## src/rtl/program_loader.sv

```systemverilog
// ---------------------------------------------------------------------------
// program_loader
// Upstream feeder for the CPU control sequencer's programming path. On a
// prog_req strap it arms, enters programming mode on the next instruction
// cycle boundary (ready), drives ui_in onto the bus whenever the sequencer
// asks for a word, counts completed RAM writes and, once WORD_COUNT words
// are written, waits for the next boundary before releasing the CPU.
//
// Optional feature macro: PROG_LOADER_CHECKSUM_EN
//   defined   -> checksum is a running modulo-2^DATA_WIDTH sum of the loaded
//                words, held from DRAIN onward
//   undefined -> no accumulator exists, checksum is tied to zero
// ---------------------------------------------------------------------------
module program_loader #(
   parameter int WORD_COUNT = 16,
   parameter int DATA_WIDTH = 8,
   localparam int CW = $clog2(WORD_COUNT + 1)
) (
   input  logic                  clk,
   input  logic                  resetn,
   input  logic                  prog_req,
   input  logic                  ready,
   input  logic                  read_ui_in,
   input  logic                  done_load,
   input  logic [DATA_WIDTH-1:0] ui_in,
   output logic                  programming,
   output logic                  bus_drive,
   output logic [DATA_WIDTH-1:0] bus_out,
   output logic [CW-1:0]         word_count,
   output logic                  prog_done,
   output logic [DATA_WIDTH-1:0] checksum
);

   typedef enum logic [2:0] {
      ST_IDLE  = 3'd0,
      ST_ARM   = 3'd1,
      ST_LOAD  = 3'd2,
      ST_DRAIN = 3'd3,
      ST_RUN   = 3'd4
   } state_t;

   // Index of the final word; its RAM write completes the session.
   localparam logic [CW-1:0] LAST_IDX = CW'(WORD_COUNT - 1);

   state_t          state_r;
   logic            programming_r;
   logic            prog_done_r;
   logic [CW-1:0]   word_count_r;

   logic                  bus_drive_s;
   logic [DATA_WIDTH-1:0] bus_out_s;

   // Session FSM: mode entry/exit aligned to ready, word counting in LOAD.
   always_ff @(posedge clk) begin
      if (!resetn) begin
         state_r       <= ST_IDLE;
         programming_r <= 1'b0;
         prog_done_r   <= 1'b0;
         word_count_r  <= '0;
      end else begin
         case (state_r)
            ST_IDLE: begin
               if (prog_req) begin
                  state_r <= ST_ARM;
               end else begin
                  state_r <= ST_IDLE;
               end
            end
            ST_ARM: begin
               // ready wins over a dropped request: the boundary has arrived.
               if (ready) begin
                  state_r       <= ST_LOAD;
                  programming_r <= 1'b1;
               end else if (!prog_req) begin
                  state_r <= ST_IDLE;
               end else begin
                  state_r <= ST_ARM;
               end
            end
            ST_LOAD: begin
               if (done_load) begin
                  word_count_r <= word_count_r + CW'(1);
                  if (word_count_r == LAST_IDX) begin
                     state_r <= ST_DRAIN;
                  end else begin
                     state_r <= ST_LOAD;
                  end
               end else begin
                  state_r <= ST_LOAD;
               end
            end
            ST_DRAIN: begin
               // Release on a boundary so the next fetch starts cleanly at
               // the wrapped PC (address 0).
               if (ready) begin
                  state_r       <= ST_RUN;
                  programming_r <= 1'b0;
                  prog_done_r   <= 1'b1;
               end else begin
                  state_r <= ST_DRAIN;
               end
            end
            ST_RUN: begin
               state_r <= ST_RUN;
            end
            default: begin
               state_r       <= ST_IDLE;
               programming_r <= 1'b0;
               prog_done_r   <= 1'b0;
               word_count_r  <= '0;
            end
         endcase
      end
   end

`ifdef PROG_LOADER_CHECKSUM_EN
   logic [DATA_WIDTH-1:0] checksum_r;

   // Running sum of every word whose RAM write completes during LOAD.
   always_ff @(posedge clk) begin
      if (!resetn) begin
         checksum_r <= '0;
      end else if (state_r == ST_LOAD && done_load) begin
         checksum_r <= checksum_r + ui_in;
      end else begin
         checksum_r <= checksum_r;
      end
   end

   assign checksum = checksum_r;
`else
   assign checksum = '0;
`endif

   // Bus gating: zero-latency pass-through of ui_in only while loading.
   always_comb begin
      bus_drive_s = 1'b0;
      bus_out_s   = '0;
      if (state_r == ST_LOAD && read_ui_in) begin
         bus_drive_s = 1'b1;
         bus_out_s   = ui_in;
      end else begin
         bus_drive_s = 1'b0;
         bus_out_s   = '0;
      end
   end

   assign programming = programming_r;
   assign prog_done   = prog_done_r;
   assign word_count  = word_count_r;
   assign bus_drive   = bus_drive_s;
   assign bus_out     = bus_out_s;

endmodule
```

## config.mk

```make
export PLATFORM = ihp-sg13g2
export DESIGN_NAME = program_loader
export DESIGN_NICKNAME = d
export VERILOG_FILES = /design/src/rtl/program_loader.sv
export SDC_FILE = /design/constraint.sdc
export NUM_CORES = 1
export LEC_CHECK = 0
export CAP_MARGIN = 10
export CORE_AREA = 24 24 87 90
export DETAILED_ROUTE_END_ITERATION = 10
export DIE_AREA = 0 0 111 114
export DONT_BUFFER_PORTS = 1
export HOLD_SLACK_MARGIN = 0.03
export PLACE_DENSITY = 0.43
export SYNTH_ARGS = -nofsm -noshare
export SYNTH_HDL_FRONTEND = slang
export SYNTH_SLANG_ARGS = --single-unit
```

## constraint.sdc

```tcl
create_clock -name clk -period 1.17 [get_ports clk]
set_clock_uncertainty 0.15 [all_clocks]
set_input_delay 0.117 -clock clk [delete_from_list [all_inputs] [get_ports clk]]
set_output_delay 0.117 -clock clk [all_outputs]
set_load 0.05 [all_outputs]
```

==> results.md, run 1 <==
- Outcome: finished with violations
- Failing checks: setup timing
- Number of warning messages in the yosys log: 1
- Switching component of the power: 0.162 mW
- Starting density of the core: 30.2%
- Diode insertion count for antenna repair: 0
- Uppermost signal routing layer after detailed routing: Metal4
- Transition time of the tightest slew-check pin: 0.256 ns
- Reg clk slew, reported paths: 0.06 ns
- Startpoint kind of the worst setup timing path: register
- Reg-to-reg startpoint: state_r[0]$_SDFF_PN0_
- Die H: 114 um
- Worst IR drop on VDD: 0.00409 V
- Floorplan die area: 12700 sq um
- Final-report setup violation count: 1
- Placer Congestion: 0.543
- DR iter-0 viols: 52
- Top cells by area in the synthesized netlist: sg13g2_dfrbpq_1, sg13g2_and2_1, sg13g2_buf_1, sg13g2_nor2_1, sg13g2_o21ai_1
- Sequential cell area fraction in the yosys report: 42.7%
- Synthesized area: 1150 sq um
- RSZ-0062 raised after global routing: true
- Detailed-route DRC error count: 0
- Number of maximum-capacitance violations: 0
- Wire length per cell: 25.1 um
- Post-Place Worst Slack: 0.0497 ns
- Number of buffers inserted by port buffering: 0
- Worst hold path startpoint: prog_req
- Endpoint kind of the worst setup timing path: output port
- Routed length on Metal2: 1400 um
- Initial antenna violation count: 0
- Width of the die: 111 um
- First element of the critical path: state_r[0]$_SDFF_PN0_
- Post-synthesis cell count: 82
- Worst max-slew margin expressed relative to the limit: 89.8%
- Filler instances: 258
- Max FO, Critical Path: 8
- Library cell used as clock root buffer: sg13g2_buf_2
- Total power draw: 0.731 mW
- Arrival time reported for the critical path endpoint: 0.90 ns
- Final hold violation count: 0
- Most common library cell in the layout ignoring fill and taps: sg13g2_buf_1
- Routed Metal3 length: 1520 um
- Gate power share: 17.8%
- Leakage power total: 144 nW
- Total gr overflow: 0
- P&R area growth vs syn: 38.6%
- GRT Util Overall: 3.42%
- Pins over their fanout limit: 0
- Fraction of power consumed by the clock network: 16.8%
- Total count of max-transition violations in the final report: 0
- Internal power component: 0.569 mW
- Clock buffers created by TritonCTS: 3
- Detailed-routing iteration count for the pre-antenna-repair pass: 4
- Wire length of the first global-routing pass: 4410 um
- Vias in the first global route: 617
- Final min period: 1.17 ns
- Category of the most critical setup path: register to output port
- Number of H-tree levels: 1
- I/O pin count: 38
- Slack of the critical path: -0.00148 ns
- Via density per instance: 4.97
- Standard-cell row count: 16
- Clock insertion delay at the later pin of the skew report: 0.16 ns
- Fraction of post-synthesis cell area in the top cell type by area: 42.7%
- DRT Wirelength: 2970 um
- Number of different library cells in the post-synthesis netlist: 25
- Placed wire-length estimate: 2530 um
- Detail Route Metal4 WL: 45 um
- Synth Register Bits: 10
- Highest Clock Rate: 854 MHz
- Required time of the critical path: 0.90 ns
- PD cells: 460 nW/um^2
- Synthesized area divided by synthesized cell count: 14.0 sq um
- CTS tree: built
- Number of clock sinks seen by CTS: 10
- Residual antenna-violating net count after detailed routing: 0
- Floorplan core area: 3800 sq um
- Switching part of the total: 22.2%
- Path category of the worst min-delay check: input pin to register
- Count of vias placed by the detailed router: 587
- Ratio of cells with drive above 1 in the final layout: 16.9%
- Sequential power share: 65.5%
- Number of nets at the end of the flow: 134
- Taps Inserted: 0
- Clock buffer depth: 2
- Most area-hungry cell type in the Yosys netlist: sg13g2_dfrbpq_1
- Commonest cells after routing, fill and taps aside: sg13g2_buf_1, sg13g2_tiehi, sg13g2_and2_1, sg13g2_buf_8
- Final critical-path share of the clock period: 100%
- Maximum number of pins on one net before global-route repair: 9
[state kept, by name, summed over array words and instances (netlist names)]
register,flops
word_count,5
state_r,3
prog_done,1
programming,1
[power by group through the flow]
stage	registers, mW	clock network (mW)	logic, mW
detailed placement	0.486	0	0.112
global placement	0.486	0	0.112
finish	0.479	0.123	0.130
global route	0.478	0.145	0.141
floorplan	0.493	0	0.0823
CTS	0.477	0.130	0.124
[cell type report]
type	count	area, sq um	share of cell area (%)
Inverter	4	21.8	1.37
Timing Repair Buffer	27	377	23.7
Sequential cell	10	494	31.1
Tie cell	18	131	8.22
Multi-Input combinational cell	56	539	33.9
Clock buffer	3	27.2	1.71
[worst max-delay path, stage by stage, from the launching register on]
cell             delay (ns)
sg13g2_dfrbpq_2        0.20
sg13g2_nand2b_2        0.11
sg13g2_nor2_2          0.06
sg13g2_and2_2          0.12
sg13g2_buf_8           0.08
sg13g2_and2_1          0.10
sg13g2_buf_8           0.10
[logic make-up (layout without fill, tap and decap cells)]
logic type / Yosys count / in the layout / synth area share (%)
and+or+nand+nor: 38 / 38 / 30.1
AOI/OAI and AO/OA: 17 / 17 / 15.2
buffers and inverters: 14 / 34 / 9.49
DFF: 10 / 10 / 42.7
other: 2 / 18 / 1.27
xor gates and xnor gates: 1 / 1 / 1.27
[through the flow]
| step | hold WS [ns] | util (%) | cell area, sq um | std cells | setup TNS [ns] |
|---|---|---|---|---|---|
| finish | 0.0485 | 41.8 | 1590 | 118 | -0.00148 |
| global route | 0.0850 | 41.8 | 1590 | 118 | -0.653 |
| CTS | 0.0408 | 41.3 | 1570 | 117 | -0.139 |
| detailed placement | 0.0741 | 38.4 | 1460 | 109 | 0 |
| global placement | 0.0696 | 38.4 | 1460 | 109 | 0 |
| floorplan | 0.0625 | - | 1260 | 98 | 0 |
[final timing paths]
kind	cells after the start	slack [ns]	end
max	6	-0.001	bus_out[2]
min	4	0.05	state_r[0]$_SDFF_PN0_
max reg2reg	6	0.10	word_count[3]$_SDFFE_PN0P_
min reg2reg	2	0.17	programming$_SDFFE_PN0P_
[cells in the mapped netlist, drive strengths merged]
| cell type | instances |
|---|---|
| a21o | 1 |
| a21oi | 7 |
| a22oi | 3 |
| and2 | 10 |
| and3 | 1 |
| buf | 10 |
| dfrbpq | 10 |
| inv | 4 |
| nand2 | 6 |
| nand2b | 3 |
| nand4 | 1 |
| nor2 | 8 |
| nor2b | 1 |
| nor3 | 3 |
| nor4 | 1 |
| o21ai | 6 |
| or2 | 1 |
| or3 | 2 |
| or4 | 1 |
| tiehi | 1 |
| tielo | 1 |
| xnor2 | 1 |
[layer usage]
| metal | global-route usage, % | vias up |
|---|---|---|
| Metal4 | 0 | 0 |
| Metal5 | 0 | - |
| Metal1 | - | 329 |
| Metal3 | 6.17 | 12 |
| Metal2 | 7.67 | 246 |
[repair_timing]
item / in CTS / in global routing
pin swaps: 7 / 6
setup buffers: 2 / 1
gates cloned: 0 / 0
resized for setup: 4 / 2
setup endpoints to repair: 8 / 14
hold buffers: 3 / 0
hold endpoints to repair: 10 / 0
No activity file was read; power rests on OpenSTA's default activity.
==> run 2: changes to the inputs <==
--- a/config.mk
+++ b/config.mk
@@ -6,12 +6,14 @@
 export NUM_CORES = 1
 export LEC_CHECK = 0
 export CAP_MARGIN = 10
+export CELL_PAD_IN_SITES_DETAIL_PLACEMENT = 1
+export CELL_PAD_IN_SITES_GLOBAL_PLACEMENT = 1
 export CORE_AREA = 24 24 87 90
 export DETAILED_ROUTE_END_ITERATION = 10
 export DIE_AREA = 0 0 111 114
 export DONT_BUFFER_PORTS = 1
 export HOLD_SLACK_MARGIN = 0.03
-export PLACE_DENSITY = 0.43
+export PLACE_DENSITY = 0.56
 export SYNTH_ARGS = -nofsm -noshare
 export SYNTH_HDL_FRONTEND = slang
 export SYNTH_SLANG_ARGS = --single-unit
==> run 2 against run 1 <==
Against the previous run: the run still ends with setup timing unresolved; utilization rose by 1.4 points; final cell count rose by 3.4%; wire length rose by 1.9%; combinational power rose by 5%; sequential share of layout area fell by 1.1 points; non-clock buffer count rose by 4; die area did not move; critical path type unchanged; largest cell class unchanged.
==> results.md, run 2 (synthesis results as in run 1) <==
- Floorplan core area: 3800 sq um (unchanged)
- Wire length of the first global-routing pass: 4720 um (+6.9%)
- Standard-cell row count: 16 (unchanged)
- Number of maximum-capacitance violations: 0 (unchanged)
- Number of buffers inserted by port buffering: 0 (unchanged)
- Worst hold path startpoint: prog_req
- Width of the die: 111 um (unchanged)
- Vias in the first global route: 696 (+13%)
- Failing checks: setup timing
- Largest register FFs: 5 (unchanged)
- Ratio of cells with drive above 1 in the final layout: 18.0% (+1.1 points)
- Category of the most critical setup path: register to output port
- Number of nets at the end of the flow: 138 (+3.0%)
- CTS tree: built
- Arrival time reported for the critical path endpoint: 0.92 ns (+0.02 ns)
- Via density per instance: 5.17 (+4.0%)
- Reg-to-reg startpoint: state_r[0]$_SDFF_PN0_
- Sequential cell area: 492 sq um (-0.37%)
- Filler instances: 301 (+17%)
- Final hold violation count: 0 (unchanged)
- DR iter-0 viols: 16 (-69%)
- Highest Clock Rate: 843 MHz (-1.2%)
- Slack of the critical path: -0.0160 ns (-0.0145 ns)
- Total power draw: 0.739 mW (+0.99%)
- Final min period: 1.19 ns (+0.0145 ns)
- Required time of the critical path: 0.90 ns (about the same)
- Path category of the worst min-delay check: input pin to register
- Starting density of the core: 30.2% (unchanged)
- Most common library cell in the layout ignoring fill and taps: sg13g2_buf_1
- Count of vias placed by the detailed router: 631 (+7.5%)
- Worst IR drop on VDD: 0.00337 V (-18%)
- Number of clock sinks seen by CTS: 10 (unchanged)
- Reg clk slew, reported paths: 0.06 ns (about the same)
- Multi-input logic area: 555 sq um (+3.0%)
- Clock buffer depth: 2 (unchanged)
- RSZ-0062 raised after global routing: true
- Commonest cells after routing, fill and taps aside: sg13g2_buf_1, sg13g2_buf_8, sg13g2_tiehi
- Initial antenna violation count: 0 (unchanged)
- Maximum number of pins on one net before global-route repair: 9 (unchanged)
- Residual antenna-violating net count after detailed routing: 0 (unchanged)
- DRT Wirelength: 3020 um (+1.9%)
- Clock insertion delay at the later pin of the skew report: 0.16 ns (about the same)
- Placed wire-length estimate: 2580 um (+2.0%)
- Wire length per cell: 24.8 um (-1.4%)
- Leakage power total: 131 nW (-8.7%)
- Detailed-routing iteration count for the pre-antenna-repair pass: 4 (unchanged)
- Floorplan die area: 12700 sq um (unchanged)
- Max FO, Critical Path: 8 (unchanged)
- Total gr overflow: 0 (unchanged)
- Startpoint kind of the worst setup timing path: register
- Library cell used as clock root buffer: sg13g2_buf_2
- Diode insertion count for antenna repair: 0 (unchanged)
- Number of H-tree levels: 1 (unchanged)
- GRT Util Overall: 3.48% (+0.066 points)
- Clock buffers created by TritonCTS: 3 (unchanged)
- Post-Place Worst Slack: 0.0110 ns (-0.0387 ns)
- Total count of max-transition violations in the final report: 0 (unchanged)
- Sum of negative setup slack: -0.103 ns (-0.101 ns)
- Worst max-slew margin expressed relative to the limit: 90.6% (+0.82 points)
- Placer Congestion: 0.600 (+11%)
- Final-report setup violation count: 8 (+7)
- Final critical-path share of the clock period: 101% (+1.2 points)
- P&R area growth vs syn: 43.4%
- Transition time of the tightest slew-check pin: 0.235 ns (-0.0206 ns)
- Taps Inserted: 0 (unchanged)
- Pins over their fanout limit: 0 (unchanged)
- Outcome: finished with violations
- Detailed-route DRC error count: 0 (unchanged)
- I/O pin count: 38 (unchanged)
- PD cells: 449 nW/um^2 (-2.4%)
- Endpoint kind of the worst setup timing path: output port
- Die H: 114 um (unchanged)
- First element of the critical path: state_r[0]$_SDFF_PN0_
## run 2: changes by cell type in the layout (fill, tap and decap cells not counted), sizes merged
cell,before,now
buf,27,31
## run 2: timing repair
item,CTS,global route
pin swaps,4,6
endpoints found under the setup margin,9,15
hold endpoints to repair,10,0
setup buffers,8,3
gates resized for setup,4,3
hold buffers,3,0
## run 2: critical path, stage by stage, from the launching register on
cell and delay [ns]:
sg13g2_dfrbpq_2 0.20, sg13g2_nand2b_2 0.11, sg13g2_nor2_2 0.07, sg13g2_and2_2 0.12
sg13g2_buf_8 0.08, sg13g2_and2_1 0.10, sg13g2_buf_8 0.09
## run 2: final cells by class
class / count / area share [%]
Tie cell: 18 / 7.95
Sequential cell: 10 / 29.9
Timing Repair Buffer: 31 / 25.4
Clock buffer: 3 / 1.66
Inverter: 4 / 1.32
Multi-Input combinational cell: 56 / 33.8
## run 2: routing by layer
metal   part of all wire, %  routed length (um)  GRT usage [%]
Metal2                   45                1350           7.87
Metal3                   55                1670           6.25
Metal4                 0.20                   6              0
Metal5                    0                   0              0
## run 2: worst paths after layout
kind,endpoint,slack (ns),cells past startpoint
min,state_r[0]$_SDFF_PN0_,0.03,4
min reg2reg,programming$_SDFFE_PN0P_,0.16,2
max,bus_out[5],-0.02,6
max reg2reg,word_count[3]$_SDFFE_PN0P_,0.07,6
## run 2: through the flow
stage / cell area, sq um / util (%) / hold WS (ns) / cells
after floorplan: 1260 / - / 0.0625 / 98
after global placement: 1460 / 38.4 / 0.0698 / 109
after detailed placement: 1460 / 38.4 / 0.0844 / 109
after CTS: 1620 / 42.5 / 0.0328 / 123
after global routing: 1640 / 43.2 / 0.0656 / 122
final: 1640 / 43.2 / 0.0281 / 122
## run 2: power breakdown
group	switching [mW]	internal (mW)
Sequential	0.00440	0.473
Clock	0.0738	0.0512
Combinational	0.0875	0.0490
Total	0.166	0.573
==> run 3: changes to the inputs <==
--- a/config.mk
+++ b/config.mk
@@ -12,7 +12,7 @@
 export DETAILED_ROUTE_END_ITERATION = 10
 export DIE_AREA = 0 0 111 114
 export DONT_BUFFER_PORTS = 1
-export HOLD_SLACK_MARGIN = 0.03
+export HOLD_SLACK_MARGIN = 0.15
 export PLACE_DENSITY = 0.56
 export SYNTH_ARGS = -nofsm -noshare
 export SYNTH_HDL_FRONTEND = slang
==> run 3 against run 2 <==
Against the previous run: the flow still finishes with violations (setup timing); critical path type unchanged; global-route usage is the same; fmax hardly changed; total power is 0.26% higher; largest power group unchanged; highest routed layer unchanged; clock power hardly changed.
==> results.md, run 3 (synthesis results as in run 1) <==
- Initial antenna violation count: 0 (unchanged)
- Final hold violation count: 0 (unchanged)
- Max FO, Critical Path: 8 (unchanged)
- Commonest cells after routing, fill and taps aside: sg13g2_buf_1, sg13g2_buf_8, sg13g2_tiehi
- Post-Place Worst Slack: 0.0110 ns (unchanged)
- Standard-cell row count: 16 (unchanged)
- Number of nets at the end of the flow: 139 (+0.72%)
- Final Non-Filler Cells: 123 (+0.82%)
- Library cell used as clock root buffer: sg13g2_buf_2
- Slack of the critical path: -0.0160 ns (-0.0000334 ns)
- Failing checks: setup timing
- Sequential power share: 64.4% (-0.2 points)
- Category of the most critical setup path: register to output port
- Crit path cell chain: nand2b_2 > nor2_2 > and2_2 > buf_8 > and2_1 > buf_8
- RSZ-0062 raised after global routing: true
- Most common library cell in the layout ignoring fill and taps: sg13g2_buf_1
- Taps Inserted: 0 (unchanged)
- Worst IR drop on VDD: 0.00228 V (-32%)
- Highest Clock Rate: 843 MHz (about the same)
- Path category of the worst min-delay check: register to register
- CTS tree: built
- PD cells: 446 nW/um^2 (-0.72%)
- Worst max-slew margin expressed relative to the limit: 90.6% (unchanged)
- Vias in the first global route: 700 (+0.57%)
- Filler instances: 297 (-1.3%)
- Total count of max-transition violations in the final report: 0 (unchanged)
- Diode insertion count for antenna repair: 0 (unchanged)
- Crit path largest cell delay: 0.20 ns (about the same)
- P&R area growth vs syn: 44.8%
- Floorplan core area: 3800 sq um (unchanged)
- Number of clock sinks seen by CTS: 10 (unchanged)
- Count of vias placed by the detailed router: 632 (+0.16%)
- Residual antenna-violating net count after detailed routing: 0 (unchanged)
- Number of maximum-capacitance violations: 0 (unchanged)
- Outcome: finished with violations
- Leakage power total: 131 nW (about the same)
- Placer Congestion: 0.600 (unchanged)
- Transition time of the tightest slew-check pin: 0.235 ns (unchanged)
- Clock buffer depth: 2 (unchanged)
- Detailed-route DRC error count: 0 (unchanged)
- Switching component of the power: 0.166 mW (+0.10%)
- Wire length of the first global-routing pass: 4720 um (unchanged)
- DRT Wirelength: 3020 um (about the same)
- Multi-input logic area: 555 sq um (unchanged)
- Switching part of the total: 22.4% (-0.037 points)
- DR iter-0 viols: 15 (-1)
- Reg clk slew, reported paths: 0.06 ns (about the same)
- Final min period: 1.19 ns (+0.0000334 ns)
- GRT Util Overall: 3.48% (unchanged)
- Ratio of cells with drive above 1 in the final layout: 17.9% (-0.15 points)
- Startpoint kind of the worst setup timing path: register
- Total gr overflow: 0 (unchanged)
- Required time of the critical path: 0.90 ns (about the same)
- Final critical-path share of the clock period: 101% (about the same)
- Sequential cell area: 492 sq um (unchanged)
- Number of cells after detailed placement: 109 (unchanged)
- Via density per instance: 5.14 (-0.66%)
- Wire length per cell: 24.6 um (-0.78%)
- Endpoint kind of the worst setup timing path: output port
- Gate power share: 18.7% (+0.2 points)
- Die H: 114 um (unchanged)
- Pins over their fanout limit: 0 (unchanged)
- Placed wire-length estimate: 2580 um (unchanged)
- Clock buffers created by TritonCTS: 3 (unchanged)
- Largest register FFs: 5 (unchanged)
- Clock insertion delay at the later pin of the skew report: 0.16 ns (about the same)
- Fraction of power consumed by the clock network: 16.9% (about the same)
- I/O pin count: 38 (unchanged)
- Number of buffers inserted by port buffering: 0 (unchanged)
- Maximum number of pins on one net before global-route repair: 9 (unchanged)
- Worst hold margin: 0.164 ns (+0.136 ns)
- Final-report setup violation count: 8 (unchanged)
- Arrival time reported for the critical path endpoint: 0.92 ns (about the same)
- Starting density of the core: 30.2% (unchanged)
- Critical Path Most Common Cell: sg13g2_buf_8
- Number of H-tree levels: 1 (unchanged)
- Slowest library cell on the worst path: sg13g2_dfrbpq_2
- Number of cell instances on the worst register-to-register path: 6 (unchanged)
- Detailed-routing iteration count for the pre-antenna-repair pass: 4 (unchanged)
- Width of the die: 111 um (unchanged)
- Sum of negative setup slack: -0.103 ns (-0.000267 ns)
- Cell count of the worst hold path: 2 (-2)
- Internal power component: 0.575 mW (+0.31%)
- Floorplan die area: 12700 sq um (unchanged)
[run 3: cell count changes in the layout (fill, tap and decap cells not counted), sizes merged]
cell / delta
dlygate4sd3: +1
[run 3: worst paths after layout]
kind                            startpoint                         end  slack, ns
setup reg to reg     state_r[0]$_SDFF_PN0_  word_count[3]$_SDFFE_PN0P_       0.07
hold reg to reg   programming$_SDFFE_PN0P_    programming$_SDFFE_PN0P_       0.16
hold / removal    programming$_SDFFE_PN0P_    programming$_SDFFE_PN0P_       0.16
setup / recovery     state_r[0]$_SDFF_PN0_                  bus_out[5]      -0.02
[run 3: repair_timing]
action,CTS,global route
hold buffers,4,0
setup buffers,8,3
endpoints found under the hold margin,10,0
endpoints found under the setup margin,9,15
gates resized for setup,4,3
pin swaps,4,6
[run 3: critical path: cells and delay by family, from the launching register on]
family / cells / cell delay, ns
buffers and inverters: 2 / 0.17
flip-flops: 1 / 0.20
AND/OR/NAND/NOR: 4 / 0.40
[run 3: cell type report]
class / instances / share of cell area, %
tie cells: 18 / 7.87
inverters: 4 / 1.31
flip-flops and latches: 10 / 29.6
multi-input cells: 56 / 33.4
repair buffers: 32 / 26.1
clock buffers: 3 / 1.64
[run 3: stage by stage]
| step | cell area [sq um] | power [mW] | util (%) |
|---|---|---|---|
| after floorplan | 1260 | 0.575 | - |
| after global placement | 1460 | 0.596 | 38.4 |
| after detailed placement | 1460 | 0.596 | 38.4 |
| after CTS | 1630 | 0.735 | 42.9 |
| after global routing | 1660 | 0.771 | 43.7 |
| final | 1660 | 0.741 | 43.7 |
[run 3: layer usage]
layer / vias to the layer above / track usage, % / wire length (um) / part of all wire (%)
Metal4: 0 / 0 / 6 / 0.20
Metal3: 2 / 6.25 / 1660 / 55
Metal2: 291 / 7.87 / 1350 / 45
Metal5: - / 0 / 0 / 0
Metal1: 339 / - / - / -
[run 3: power by group through the flow]
stage	registers [mW]	clock network, mW	logic [mW]
after floorplan	0.493	0	0.0823
after global placement	0.486	0	0.110
after detailed placement	0.486	0	0.110
after CTS	0.477	0.128	0.131
after global routing	0.477	0.142	0.152
final	0.477	0.125	0.138
